### config.mk
export PLATFORM = asap7
export DESIGN_NAME = fp_add_sequencer
export DESIGN_NICKNAME = d
export VERILOG_FILES = /design/src/rtl/fp_pkg.sv /design/src/rtl/FloatingPointAdder.sv /design/src/rtl/fp_result_fifo.sv /design/src/rtl/fp_add_sequencer.sv
export SDC_FILE = /design/constraint.sdc
export NUM_CORES = 1
export LEC_CHECK = 0
export BUFFER_PORTS_ARGS = -buffer_cell BUFx2_ASAP7_75t_R
export CORE_ASPECT_RATIO = 1.1
export CORE_MARGIN = 1
export CORE_UTILIZATION = 40
export CORNER = BC
export DETAILED_ROUTE_END_ITERATION = 8
export SYNTH_ARGS = -nofsm -noshare
export SYNTH_HDL_FRONTEND = slang
export SYNTH_SLANG_ARGS = --single-unit
export TNS_END_PERCENT = 20
### constraint.sdc
# times in ps, capacitances in fF
create_clock -name clk -period 5230 [get_ports clk]
set_clock_uncertainty 10 [all_clocks]
set_input_delay 523 -clock clk [delete_from_list [all_inputs] [get_ports clk]]
set_output_delay 523 -clock clk [all_outputs]
set_load 1 [all_outputs]
### src/rtl/fp_pkg.sv
// Shared IEEE-754 single-precision field constants and flag decode.
package fp_pkg;

    localparam int FP_W    = 32;
    localparam int EXP_W   = 8;
    localparam int MAN_W   = 23;
    localparam int MAN_MSB = MAN_W - 1;
    localparam int EXP_LSB = MAN_W;
    localparam int EXP_MSB = MAN_W + EXP_W - 1;

    typedef struct packed {
        logic nan;
        logic inf;
        logic zero;
    } fp_flags_t;

    function automatic fp_flags_t fp_classify(input logic [FP_W-1:0] v);
        fp_flags_t f;
        logic      e_max;
        logic      e_min;
        logic      m_nz;
        e_max  = &v[EXP_MSB:EXP_LSB];
        e_min  = ~|v[EXP_MSB:EXP_LSB];
        m_nz   = |v[MAN_MSB:0];
        f.nan  = e_max & m_nz;
        f.inf  = e_max & ~m_nz;
        f.zero = e_min & ~m_nz;
        return f;
    endfunction

endpackage

### src/rtl/FloatingPointAdder.sv
// Combinational single-precision adder, round-to-nearest-even.
module FloatingPointAdder (
    input  logic [31:0] a,
    input  logic [31:0] b,
    output logic [31:0] sum
);

    logic [31:0] x, y;
    logic [7:0]  ex, ey, d;
    logic [26:0] mx, my;
    logic [27:0] acc;
    logic [24:0] rnd;
    logic [9:0]  e;
    logic        a_nan, b_nan, a_inf, b_inf;

    assign a_nan = (&a[30:23]) && (|a[22:0]);
    assign b_nan = (&b[30:23]) && (|b[22:0]);
    assign a_inf = (&a[30:23]) && !(|a[22:0]);
    assign b_inf = (&b[30:23]) && !(|b[22:0]);

    always_comb begin
        x  = (a[30:0] >= b[30:0]) ? a : b;
        y  = (a[30:0] >= b[30:0]) ? b : a;
        ex = (x[30:23] == 8'd0) ? 8'd1 : x[30:23];
        ey = (y[30:23] == 8'd0) ? 8'd1 : y[30:23];
        mx = {|x[30:23], x[22:0], 3'b000};
        my = {|y[30:23], y[22:0], 3'b000};
        d  = ex - ey;
        // bit 0 acts as sticky while aligning the smaller operand
        for (int i = 0; i < 27; i++)
            if (i < int'(d))
                my = {1'b0, my[26:2], my[1] | my[0]};
        acc = (x[31] == y[31]) ? {1'b0, mx} + {1'b0, my}
                               : {1'b0, mx} - {1'b0, my};
        e = {2'b00, ex};
        if (acc[27]) begin
            acc = {1'b0, acc[27:2], acc[1] | acc[0]};
            e   = e + 10'd1;
        end
        for (int i = 0; i < 26; i++)
            if (!acc[26] && e > 10'd1) begin
                acc = {acc[26:0], 1'b0};
                e   = e - 10'd1;
            end
        rnd = {1'b0, acc[26:3]}
            + {24'd0, acc[2] & (acc[1] | acc[0] | acc[3])};
        if (rnd[24]) begin
            rnd = {1'b0, rnd[24:1]};
            e   = e + 10'd1;
        end
        if (a_nan || b_nan || (a_inf && b_inf && a[31] != b[31]))
            sum = 32'h7FC0_0000;
        else if (a_inf)
            sum = a;
        else if (b_inf)
            sum = b;
        else if (acc == 28'd0)
            sum = {x[31] & y[31], 31'd0};
        else if (e >= 10'd255)
            sum = {x[31], 8'hFF, 23'd0};
        else
            sum = {x[31], rnd[23] ? e[7:0] : 8'h00, rnd[22:0]};
    end

endmodule

### src/rtl/fp_result_fifo.sv
// Synchronous result FIFO; head shows zero while empty.
module fp_result_fifo #(
    parameter int DEPTH = 4,
    parameter int WIDTH = 39
) (
    input  logic                     clk,
    input  logic                     rst_n,
    input  logic                     push_i,
    input  logic [WIDTH-1:0]         wdata_i,
    input  logic                     pop_i,
    output logic [WIDTH-1:0]         rdata_o,
    output logic [$clog2(DEPTH):0]   count_o
);

    localparam int PW = $clog2(DEPTH);

    logic [WIDTH-1:0] mem_q [DEPTH];
    logic [PW-1:0]    wptr_q, rptr_q;
    logic [PW:0]      count_q;

    always_ff @(posedge clk) begin
        if (push_i)
            mem_q[wptr_q] <= wdata_i;
    end

    always_ff @(posedge clk or negedge rst_n) begin
        if (!rst_n) begin
            wptr_q  <= '0;
            rptr_q  <= '0;
            count_q <= '0;
        end else begin
            if (push_i)
                wptr_q <= wptr_q + PW'(1);
            if (pop_i)
                rptr_q <= rptr_q + PW'(1);
            if (push_i && !pop_i)
                count_q <= count_q + (PW+1)'(1);
            else if (pop_i && !push_i)
                count_q <= count_q - (PW+1)'(1);
        end
    end

    assign rdata_o = (count_q != '0) ? mem_q[rptr_q] : '0;
    assign count_o = count_q;

endmodule

### src/rtl/fp_add_sequencer.sv
// Credit-protected issue/collect wrapper around FloatingPointAdder.
// FP_ADD_SEQ_FLAGS_EN stores {nan,inf,zero} of each sum in the FIFO.
module fp_add_sequencer
    import fp_pkg::*;
#(
    parameter int FIFO_DEPTH = 4,
    parameter int TAG_W      = 4
) (
    input  logic             clk,
    input  logic             rst_n,
    input  logic             in_valid,
    output logic             in_ready,
    input  logic [FP_W-1:0]  in_a,
    input  logic [FP_W-1:0]  in_b,
    input  logic [TAG_W-1:0] in_tag,
    output logic             out_valid,
    input  logic             out_ready,
    output logic [FP_W-1:0]  out_sum,
    output logic [TAG_W-1:0] out_tag,
    output logic [2:0]       out_flags
);

    localparam int CNT_W = $clog2(FIFO_DEPTH) + 1;
`ifdef FP_ADD_SEQ_FLAGS_EN
    localparam int ENT_W = FP_W + TAG_W + 3;
`else
    localparam int ENT_W = FP_W + TAG_W;
`endif

    logic [FP_W-1:0]  a_q, b_q, sum_q, sum_d;
    logic [TAG_W-1:0] tag1_q, tag2_q;
    logic             v1_q, v2_q;
    logic             accept, pop;
    logic [CNT_W-1:0] count;
    logic [CNT_W:0]   credit;
    logic [ENT_W-1:0] wdata, rdata;

    FloatingPointAdder u_add (
        .a   (a_q),
        .b   (b_q),
        .sum (sum_d)
    );

    // in-flight ops hold a FIFO slot so the FIFO can never overflow
    assign credit   = {1'b0, count} + (CNT_W+1)'(v1_q) + (CNT_W+1)'(v2_q);
    assign in_ready = credit < (CNT_W+1)'(FIFO_DEPTH);
    assign accept   = in_valid && in_ready;
    assign out_valid = (count != '0);
    assign pop      = out_valid && out_ready;

    always_ff @(posedge clk or negedge rst_n) begin
        if (!rst_n) begin
            a_q    <= '0;
            b_q    <= '0;
            tag1_q <= '0;
            v1_q   <= 1'b0;
            sum_q  <= '0;
            tag2_q <= '0;
            v2_q   <= 1'b0;
        end else begin
            if (accept) begin
                a_q    <= in_a;
                b_q    <= in_b;
                tag1_q <= in_tag;
            end
            v1_q   <= accept;
            sum_q  <= sum_d;
            tag2_q <= tag1_q;
            v2_q   <= v1_q;
        end
    end

`ifdef FP_ADD_SEQ_FLAGS_EN
    assign wdata = {sum_q, tag2_q, fp_classify(sum_q)};
    assign {out_sum, out_tag, out_flags} = rdata;
`else
    assign wdata = {sum_q, tag2_q};
    assign {out_sum, out_tag} = rdata;
    assign out_flags = 3'b000;
`endif

    fp_result_fifo #(
        .DEPTH (FIFO_DEPTH),
        .WIDTH (ENT_W)
    ) u_fifo (
        .clk     (clk),
        .rst_n   (rst_n),
        .push_i  (v2_q),
        .wdata_i (wdata),
        .pop_i   (pop),
        .rdata_o (rdata),
        .count_o (count)
    );

endmodule

### asap7_excerpts/config.mk
# From asap7/config.mk (excerpt)
# The design's config.mk overrides what is set with ?=.
export DONT_USE_CELLS          = *x1p*_ASAP7* *xp*_ASAP7*
export DONT_USE_CELLS          += SDF* ICG*
export MIN_ROUTING_LAYER       ?= M2
export MIN_CLK_ROUTING_LAYER   ?= M4
export MAX_ROUTING_LAYER       ?= M7
### asap7_excerpts/tech.lef
# From asap7/lef/asap7_tech_1x_201209.lef (excerpt)
LAYER M2
  TYPE ROUTING ;
  DIRECTION HORIZONTAL ;
  WIDTH 0.018 ;
  PITCH 0.045 0.036 ;
END M2
LAYER M3
  TYPE ROUTING ;
  DIRECTION VERTICAL ;
  PITCH 0.036 ;
  WIDTH 0.018 ;
END M3
LAYER M4
  TYPE ROUTING ;
  DIRECTION HORIZONTAL ;
  PITCH 0.048 ;
  WIDTH 0.024 ;
END M4
LAYER M5
  TYPE ROUTING ;
  DIRECTION VERTICAL ;
  PITCH 0.048 ;
  WIDTH 0.024 ;
END M5
LAYER M6
  TYPE ROUTING ;
  DIRECTION HORIZONTAL ;
  PITCH 0.064 ;
  WIDTH 0.032 ;
END M6
LAYER M7
  TYPE ROUTING ;
  DIRECTION VERTICAL ;
  PITCH 0.064 ;
  WIDTH 0.032 ;
  TYPE ROUTING ;
  DIRECTION VERTICAL ;
END M7
# From asap7/lef/asap7sc7p5t_28_R_1x_220121a.lef (excerpt)
SITE asap7sc7p5t
  CLASS CORE ;
  SIZE 0.054 BY 0.270 ;
END asap7sc7p5t
### asap7_excerpts/setRC.tcl
# From asap7/setRC.tcl (excerpt)
# kohm/um and fF/um, for estimates until the routed wires are extracted.
set_layer_rc -layer M2 -resistance 4.62311E-02 -capacitance 1.84542E-01
set_layer_rc -layer M3 -resistance 3.63251E-02 -capacitance 1.53955E-01
set_layer_rc -layer M4 -resistance 2.03083E-02 -capacitance 1.89434E-01
set_layer_rc -layer M5 -resistance 1.93005E-02 -capacitance 1.71593E-01
set_layer_rc -layer M6 -resistance 1.18619E-02 -capacitance 1.76146E-01
set_layer_rc -layer M7 -resistance 1.25311E-02 -capacitance 1.47030E-01
set_wire_rc -signal -resistance 3.23151E-02 -capacitance 1.73323E-01
set_wire_rc -clock -resistance 5.13971E-02 -capacitance 1.44549E-01
### asap7_excerpts/cells.lib
/* Excerpt of the cell library that the flow read, with its values unchanged. Cells: for some kinds
   of gate, the type with the most instances after synthesis. Some cells of the worst setup path
   after layout are included. Delay tables are given for some arcs of that path. Where several
   tables fit an arc's edges, the slowest sets its delay; tables that set no delay on this path are
   left out. All files have the units and conditions of the first. Everything else is left out. */
/* asap7/lib/NLDM/asap7sc7p5t_AO_RVT_FF_nldm_211120.lib.gz */
library (asap7sc7p5t_AO_RVT_FF_nldm_211120) {
  delay_model : table_lookup;
  capacitive_load_unit (1,ff);
  leakage_power_unit : "1pW";
  time_unit : "1ps";
  voltage_unit : "1V";
  input_threshold_pct_fall : 50;
  input_threshold_pct_rise : 50;
  nom_temperature : 0;
  nom_voltage : 0.77;
  output_threshold_pct_fall : 50;
  output_threshold_pct_rise : 50;
  slew_lower_threshold_pct_fall : 10;
  slew_lower_threshold_pct_rise : 10;
  slew_upper_threshold_pct_fall : 90;
  slew_upper_threshold_pct_rise : 90;
  operating_conditions (PVT_0P77V_0C) {
    process : 1;
    temperature : 0;
    voltage : 0.77;
  }
  lu_table_template (delay_template_7x7_x1) {
    variable_1 : input_net_transition;
    variable_2 : total_output_net_capacitance;
  }
  cell (AO21x1_ASAP7_75t_R) {
    area : 0.08748;
    leakage_power () {
      value : 82.0151;
    }
    pin (Y) {
      direction : output;
      function : "(A1 * A2) + (B)";
    }
    pin (A1) {
      direction : input;
      capacitance : 0.620008;
    }
    pin (A2) {
      direction : input;
      capacitance : 0.634173;
    }
    pin (B) {
      direction : input;
      capacitance : 0.634463;
    }
  }
  cell (AOI221x1_ASAP7_75t_R) {
    area : 0.20412;
    pin (Y) {
      direction : output;
      function : "(!A1 * !B1 * !C) + (!A1 * !B2 * !C) + (!A2 * !B1 * !C) + (!A2 * !B2 * !C)";
      timing () {
        related_pin : "A1";
        timing_sense : negative_unate;
        timing_type : combinational;
        when : "(A2 * !B1 * !B2 * !C)";
        cell_fall (delay_template_7x7_x1) {
          index_1 ("5, 10, 20, 40, 80, 160, 320");
          index_2 ("0.72, 1.44, 2.88, 5.76, 11.52, 23.04, 46.08");
          values ( \
            "12.5328, 15.6376, 21.6136, 33.2937, 56.4213, 102.402, 194.267", \
            "13.8651, 16.9801, 22.9439, 34.6932, 57.7887, 103.756, 195.588", \
            "16.8595, 19.87, 26.0233, 37.6974, 60.6706, 106.686, 198.554", \
            "21.8026, 25.5347, 31.8912, 43.6913, 66.817, 112.575, 204.468", \
            "28.4452, 33.286, 41.6383, 55.737, 79.2875, 125.534, 217.021", \
            "37.6504, 43.5941, 54.6151, 72.4931, 102.562, 150.865, 242.074", \
            "51.1755, 58.7341, 72.3962, 95.052, 133.724, 195.108, 292.92" \
          );
        }
      }
    }
    pin (A1) {
      direction : input;
      capacitance : 0.975663;
    }
    pin (A2) {
      direction : input;
      capacitance : 0.929709;
    }
    pin (B1) {
      direction : input;
      capacitance : 0.978058;
    }
    pin (B2) {
      direction : input;
      capacitance : 0.937198;
    }
    pin (C) {
      direction : input;
      capacitance : 0.953341;
    }
  }
}
/* asap7/lib/NLDM/asap7sc7p5t_OA_RVT_FF_nldm_211120.lib.gz */
library (asap7sc7p5t_OA_RVT_FF_nldm_211120) {
  lu_table_template (delay_template_7x7_x1) {
    variable_1 : input_net_transition;
    variable_2 : total_output_net_capacitance;
  }
  cell (OA21x2_ASAP7_75t_R) {
    area : 0.10206;
    pin (Y) {
      direction : output;
      function : "(A1 * B) + (A2 * B)";
      timing () {
        related_pin : "A1";
        timing_sense : positive_unate;
        timing_type : combinational;
        cell_fall (delay_template_7x7_x1) {
          index_1 ("5, 10, 20, 40, 80, 160, 320");
          index_2 ("1.44, 2.88, 5.76, 11.52, 23.04, 46.08, 92.16");
          values ( \
            "16.9888, 19.4744, 23.5925, 30.8285, 44.4644, 71.2803, 124.764", \
            "18.0556, 20.5361, 24.6566, 31.9028, 45.534, 72.3642, 125.871", \
            "20.2547, 22.7275, 26.8179, 34.0033, 47.6281, 74.5127, 127.923", \
            "23.7309, 26.284, 30.5035, 37.8566, 51.5199, 78.3427, 131.831", \
            "29.0106, 31.7012, 36.047, 43.5237, 57.2979, 84.1206, 137.581", \
            "36.7434, 39.6477, 44.2654, 51.9074, 65.7758, 92.7177, 146.326", \
            "48.0763, 51.3305, 56.2412, 64.256, 78.4745, 105.434, 158.912" \
          );
        }
      }
    }
    pin (A1) {
      direction : input;
      capacitance : 0.618357;
    }
    pin (A2) {
      direction : input;
      capacitance : 0.64849;
    }
    pin (B) {
      direction : input;
      capacitance : 0.636321;
    }
  }
}
/* asap7/lib/NLDM/asap7sc7p5t_SIMPLE_RVT_FF_nldm_211120.lib.gz */
library (asap7sc7p5t_SIMPLE_RVT_FF_nldm_250407) {
  lu_table_template (delay_template_7x7) {
    variable_1 : input_net_transition;
    variable_2 : total_output_net_capacitance;
  }
  cell (AND2x2_ASAP7_75t_R) {
    area : 0.08748;
    cell_leakage_power : 91.3895;
    leakage_power () {
      value : 91.3895;
    }
    pin (Y) {
      direction : output;
      function : "(A * B)";
    }
    pin (A) {
      direction : input;
      capacitance : 0.565527;
    }
    pin (B) {
      direction : input;
      capacitance : 0.577011;
    }
  }
  cell (NAND2x1_ASAP7_75t_R) {
    area : 0.08748;
    cell_leakage_power : 73.0228;
    leakage_power () {
      value : 73.0228;
    }
    pin (Y) {
      direction : output;
      function : "(!A) + (!B)";
    }
    pin (A) {
      direction : input;
      capacitance : 1.07898;
    }
    pin (B) {
      direction : input;
      capacitance : 1.08055;
    }
  }
  cell (NOR2x1_ASAP7_75t_R) {
    area : 0.08748;
    pin (Y) {
      direction : output;
      function : "(!A * !B)";
      timing () {
        related_pin : "A";
        timing_sense : negative_unate;
        timing_type : combinational;
        cell_fall (delay_template_7x7) {
          index_1 ("5, 10, 20, 40, 80, 160, 320");
          index_2 ("0.72, 1.44, 2.88, 5.76, 11.52, 23.04, 46.08");
          values ( \
            "6.96654, 8.75091, 12.1944, 18.948, 32.341, 59.0431, 112.399", \
            "8.47459, 10.2766, 13.7406, 20.5226, 33.9263, 60.629, 113.963", \
            "10.7685, 13.0528, 16.8839, 23.7075, 37.1277, 63.8568, 117.242", \
            "13.8616, 16.8677, 21.8466, 29.9675, 43.6113, 70.3589, 123.718", \
            "18.0619, 21.9238, 28.4973, 39.1519, 55.9191, 83.3349, 136.721", \
            "23.8376, 28.8276, 37.3514, 51.4132, 73.4674, 107.691, 162.808", \
            "31.9482, 38.4618, 49.5851, 67.7862, 96.8577, 141.957, 211.3" \
          );
        }
      }
    }
    pin (A) {
      direction : input;
      capacitance : 1.08944;
    }
    pin (B) {
      direction : input;
      capacitance : 1.10419;
    }
  }
}
Use of the excerpt's cells after synthesis
Instances and area: AO21x1 (count 486, area of all instances 42.515 um^2); AND2x2 (count 438, area of all instances 38.316 um^2); NAND2x1 (count 411, area of all instances 35.954 um^2); OA21x2 (count 388, area of all instances 39.599 um^2); NOR2x1 (count 262, area of all instances 22.920 um^2); AOI221x1 (count 20, area of all instances 4.082 um^2); other types (56) (count 2613, area of all instances 355.708 um^2); all cells (count 4618, area of all instances 539.096 um^2).

Slew, load and delay along the final worst setup path
With extracted wires. A load is pins plus wire; the timer also models wire resistance, so a delay can differ from the table's value at that load.

Path kind: register to register. Launch clock arrival: 67.2 ps.

Arc by arc: DFFASRHQNx1 (pins CLK -> QN, transitions rise -> fall, input wire delay 0.0 ps, input transition 12.9 ps, load 3.88 fF, arc delay 52.3 ps, arrival at the output 119.6 ps); INVx1 (pins A -> Y, transitions fall -> rise, input wire delay 0.2 ps, input transition 32.8 ps, load 2.92 fF, arc delay 19.5 ps, arrival at the output 139.4 ps); NOR2x1 (pins A -> Y, transitions rise -> fall, input wire delay 0.2 ps, input transition 25.0 ps, load 6.74 fF, arc delay 27.4 ps, arrival at the output 166.9 ps); NOR2x1 (pins B -> Y, transitions fall -> rise, input wire delay 0.5 ps, input transition 43.4 ps, load 11.49 fF, arc delay 44.2 ps, arrival at the output 211.6 ps); AND4x2 (pins C -> Y, transitions rise -> rise, input wire delay 2.6 ps, input transition 77.7 ps, load 4.91 fF, arc delay 41.7 ps, arrival at the output 255.9 ps); AND3x4 (pins A -> Y, transitions rise -> rise, input wire delay 0.3 ps, input transition 24.3 ps, load 1.68 fF, arc delay 22.7 ps, arrival at the output 278.8 ps); AOI221x1 (pins A1 -> Y, transitions rise -> fall, input wire delay 0.1 ps, input transition 8.5 ps, load 21.08 fF, arc delay 90.6 ps, arrival at the output 369.6 ps); NAND2x1 (pins B -> Y, transitions fall -> rise, input wire delay 4.2 ps, input transition 211.5 ps, load 2.02 fF, arc delay 41.1 ps, arrival at the output 414.8 ps); AOI211x1 (pins A1 -> Y, transitions rise -> fall, input wire delay 0.2 ps, input transition 46.9 ps, load 4.71 fF, arc delay 35.4 ps, arrival at the output 450.5 ps); OR4x1 (pins A -> Y, transitions fall -> fall, input wire delay 0.4 ps, input transition 55.4 ps, load 5.93 fF, arc delay 48.8 ps, arrival at the output 499.7 ps); AO211x2 (pins A1 -> Y, transitions fall -> fall, input wire delay 1.2 ps, input transition 37.8 ps, load 0.71 fF, arc delay 20.2 ps, arrival at the output 521.1 ps); AND4x1 (pins C -> Y, transitions fall -> fall, input wire delay 0.1 ps, input transition 6.2 ps, load 18.92 fF, arc delay 48.7 ps, arrival at the output 569.9 ps); (+67 left out); NAND3x1 (pins C -> Y, transitions fall -> rise, input wire delay 0.2 ps, input transition 17.1 ps, load 5.30 fF, arc delay 27.4 ps, arrival at the output 3083.9 ps); AOI211x1 (pins A2 -> Y, transitions rise -> fall, input wire delay 0.4 ps, input transition 42.2 ps, load 2.90 fF, arc delay 31.5 ps, arrival at the output 3115.8 ps); AO211x2 (pins A2 -> Y, transitions fall -> fall, input wire delay 0.3 ps, input transition 40.4 ps, load 2.21 fF, arc delay 23.8 ps, arrival at the output 3139.9 ps); OR4x1 (pins D -> Y, transitions fall -> fall, input wire delay 0.1 ps, input transition 10.5 ps, load 5.51 fF, arc delay 40.9 ps, arrival at the output 3180.9 ps); OA21x2 (pins A1 -> Y, transitions fall -> fall, input wire delay 0.4 ps, input transition 35.0 ps, load 1.79 fF, arc delay 23.4 ps, arrival at the output 3204.8 ps); OR5x1 (pins D -> Y, transitions fall -> fall, input wire delay 0.1 ps, input transition 9.6 ps, load 6.99 fF, arc delay 51.6 ps, arrival at the output 3256.5 ps); AO21x1 (pins A2 -> Y, transitions fall -> fall, input wire delay 0.5 ps, input transition 44.3 ps, load 1.17 fF, arc delay 23.1 ps, arrival at the output 3280.1 ps); XOR2x2 (pins B -> Y, transitions fall -> rise, input wire delay 0.1 ps, input transition 10.1 ps, load 1.45 fF, arc delay 25.4 ps, arrival at the output 3305.6 ps); AND5x1 (pins E -> Y, transitions rise -> rise, input wire delay 0.1 ps, input transition 8.9 ps, load 1.12 fF, arc delay 30.9 ps, arrival at the output 3336.6 ps); AO221x1 (pins A1 -> Y, transitions rise -> rise, input wire delay 0.1 ps, input transition 14.6 ps, load 0.71 fF, arc delay 22.6 ps, arrival at the output 3359.3 ps); BUFx3 (pins A -> Y, transitions rise -> rise, input wire delay 0.0 ps, input transition 9.5 ps, load 49.47 fF, arc delay 48.7 ps, arrival at the output 3408.1 ps); NOR2x2 (pins A -> Y, transitions rise -> fall, input wire delay 17.4 ps, input transition 123.3 ps, load 0.85 fF, arc delay 19.2 ps, arrival at the output 3444.6 ps).

Arrival time: 3444.7 ps. Required time: 5277.8 ps. Path slack: 1833.1 ps.

==> flow_summary.toml <==
[outcome]
status = "finished, violations left"
violations = "max-slew violations"

[timing]
fmax_mhz = 294
post-route-min-period_ps = 3397
post-route-period-util = 0.650
worst_pin_slew_ps = 406
slew_headroom = -0.270
rsz0062_at_grt = "no"
setup_viol = 0
hold_viol_final = 0
slew_violations = 66
setup_tns_ps = 0

[routing]
drt_pass1_iterations = 4
route.m4.wl_um = 918
postRouteAntennaNets = 0
num_vias = 41500
wl_per_cell_um = 2.52
routed_wl_mm = 12.4
drc = 0
route.m3.wl_mm = 6.42
drtIter0Drc = 890
via_per_inst = 8.41
wl_m2_mm = 5.02

[yosys]
synthesis.area_um2 = 539
yosysSeqAreaShare = 0.157
syn_inst = 4618
ys_ff_latch = 257
synth_flop_cell = "DFFHQNx1"
synth_cell_type_count = 62
avgSynthCellArea_um2 = 0.117
synth-async-reset-ratio = 0.440
synth_warnings = 1

[clock_network]
clockBufferDepth = 3
cts_tree = "built"
post_cts_resized = 0
htreeDepth = 1
root_buffer = "BUFx8"
cts_made_buffers = 15
ctsHoldBuffers = 0
cts.clk_slew.worst_paths_ps = 15
postCtsSetupRepairBufs = 0
cts_sinks = 257
clk_latency_ps = 71

[job]
maxCapViolCount = 0

[critical_path]
rr_worst_depth = 90
criticalPathCategory = "reg -> reg"
slowest_delay_ps = 110
crit_path_end_kind = "flop"
rr_startpoint = "b_q[24]$_DFFE_PN0P_"
critPathRequiredTime_ps = 5278
worst_setup_path_start_kind = "flop"
crit_slowest_cell = "AOI211x1"
r2r_end = "sum_q[9]$_DFF_PN0_"
crit_fanout = 60
ff2ff_setup_slack_ps = 1833
cp.arrival_ps = 3445

[global_routing]
grt_util_all_layers = 0.0959
overflow = 0
busiest_layer = "M2"
grt_max_degree = 121
grt_use_m4 = 0.0139
first_global_vias = 36700
grtUsagem2 = 0.235
grtUsagem3 = 0.208
grt_pass1_wl_mm = 19.3

[die]
rows = 142
initial_core_util = 0.402
coreArea_um2 = 1340
fp.dieW_um = 37.0
fp.dieH_um = 40.5
pin_count = 113
dieArea_um2 = 1500

[layout]
nFillCells = 6879
layout_commonest_cell = "AO21x1"
num_antenna_cells = 0
drive_above_1_share = 0.389
layout_common_cells = "AO21x1 (486), AND2x2 (437), NAND2x1 (411)"
stdcell_count = 4936
nets = 4644
syn2layout_area_growth_pct = 1.42

[hold_path]
hold_start = "tag1_q[2]$_DFFE_PN0P_"
hold_path_end = "tag2_q[2]$_DFF_PN0_"
min_path_cells = 1
hold_path.class = "reg -> reg"

[placement]
placed_cells = 4910
gp_congestion = 0.600
io_buffers = 109
hpwl_mm = 9.82
cells in the mapped netlist (57+ instances only):
cell	count	area (um2)
AND2x2	438	38.3
AND3x1	159	13.9
AND4x1	82	8.37
AO21x1	486	42.5
AO221x1	57	8.31
AOI21x1	184	21.5
BUFx2	249	18.2
DFFASRHQNx1	113	42.8
DFFHQNx1	144	42.0
INVx1	213	9.32
NAND2x1	411	36.0
NOR2x1	262	22.9
OA211x2	167	19.5
OA21x2	388	39.6
OAI21x1	112	13.1
OR2x2	140	12.2
OR3x1	129	11.3
OR4x1	62	6.33
XNOR2x2	172	27.6
XOR2x2	60	9.62
critical path: cells and delay by family, from the launching register on:
kind	cells	cell delay (ps)
buffers and inverters	4	147
AOI/OAI and AO/OA	40	1459
DFF	1	52
adders and majority gates	1	24
and+or+nand+nor	37	1315
xor gates and xnor gates	8	273
stage by stage:
stage               worst slack [ps]  hold WS (ps)   util  area (um2)
floorplan                       2646          25.5      -         544
global placement                1910          26.0  0.403         540
detailed placement              1875          26.5  0.403         540
CTS                             1866          24.4  0.408         547
global route                    1729          26.2  0.408         547
finish                          1833          25.0  0.408         547
how the worst max path moves through the flow:
stage	start	endpoint	slack, ps	cells past startpoint
detailed placement	b_q[24]$_DFFE_PN0P_	sum_q[9]$_DFF_PN0_	1875	90
global placement	b_q[24]$_DFFE_PN0P_	sum_q[9]$_DFF_PN0_	1910	91
CTS	b_q[24]$_DFFE_PN0P_	sum_q[9]$_DFF_PN0_	1866	90
global route	b_q[24]$_DFFE_PN0P_	sum_q[9]$_DFF_PN0_	1729	91
finish	b_q[24]$_DFFE_PN0P_	sum_q[9]$_DFF_PN0_	1833	90
floorplan	b_q[27]$_DFFE_PN0P_	sum_q[10]$_DFF_PN0_	2646	107
flip-flops by register name (all words and copies together) (netlist names):
| signal | flops |
|---|---|
| tag2_q | 4 |
| tag1_q | 4 |
| b_q | 32 |
| a_q | 32 |
| u_fifo.rptr_q | 2 |
| u_fifo.count_o | 3 |
| v1_q | 1 |
| u_fifo.mem_q | 144 |
| u_fifo.wptr_q | 2 |
| sum_q | 32 |
| v2_q | 1 |
routing by layer:
layer  up-vias  part of all wire
M1       16400                 -
M2       23200              0.40
M3        1857              0.52
M4          55             0.074
M5           0            0.0061
M6           0                 0
M7           -                 0
layout make-up:
cell class,instances,area (um2),share of cell area
multi-input cells,3843,421,0.770
tie cells,116,5.07,0.00928
clock buffers,21,5.92,0.0108
well taps,356,10.4,0.0190
clock inverters,5,0.816,0.00149
flip-flops and latches,257,84.8,0.155
inverters,214,9.37,0.0171
repair buffers,124,9.33,0.0171
kinds of logic (layout without fill, tap and decap cells):
logic type               count (synthesis)  count (layout)  share of synthesized area
buffers and inverters                  516             364                     0.0617
adder cells (fa/ha/maj)                 38              38                    0.00938
AO/OA/AOI/OAI                         1702            1702                      0.373
XOR/XNOR                               246             246                     0.0736
AND/OR/NAND/NOR                       1857            1857                      0.325
other                                    2             116                   0.000162
flip-flops                             257             257                      0.157
Power is not shown: default switching activity piles up to over one toggle a cycle in this logic, so the estimate is an artifact.
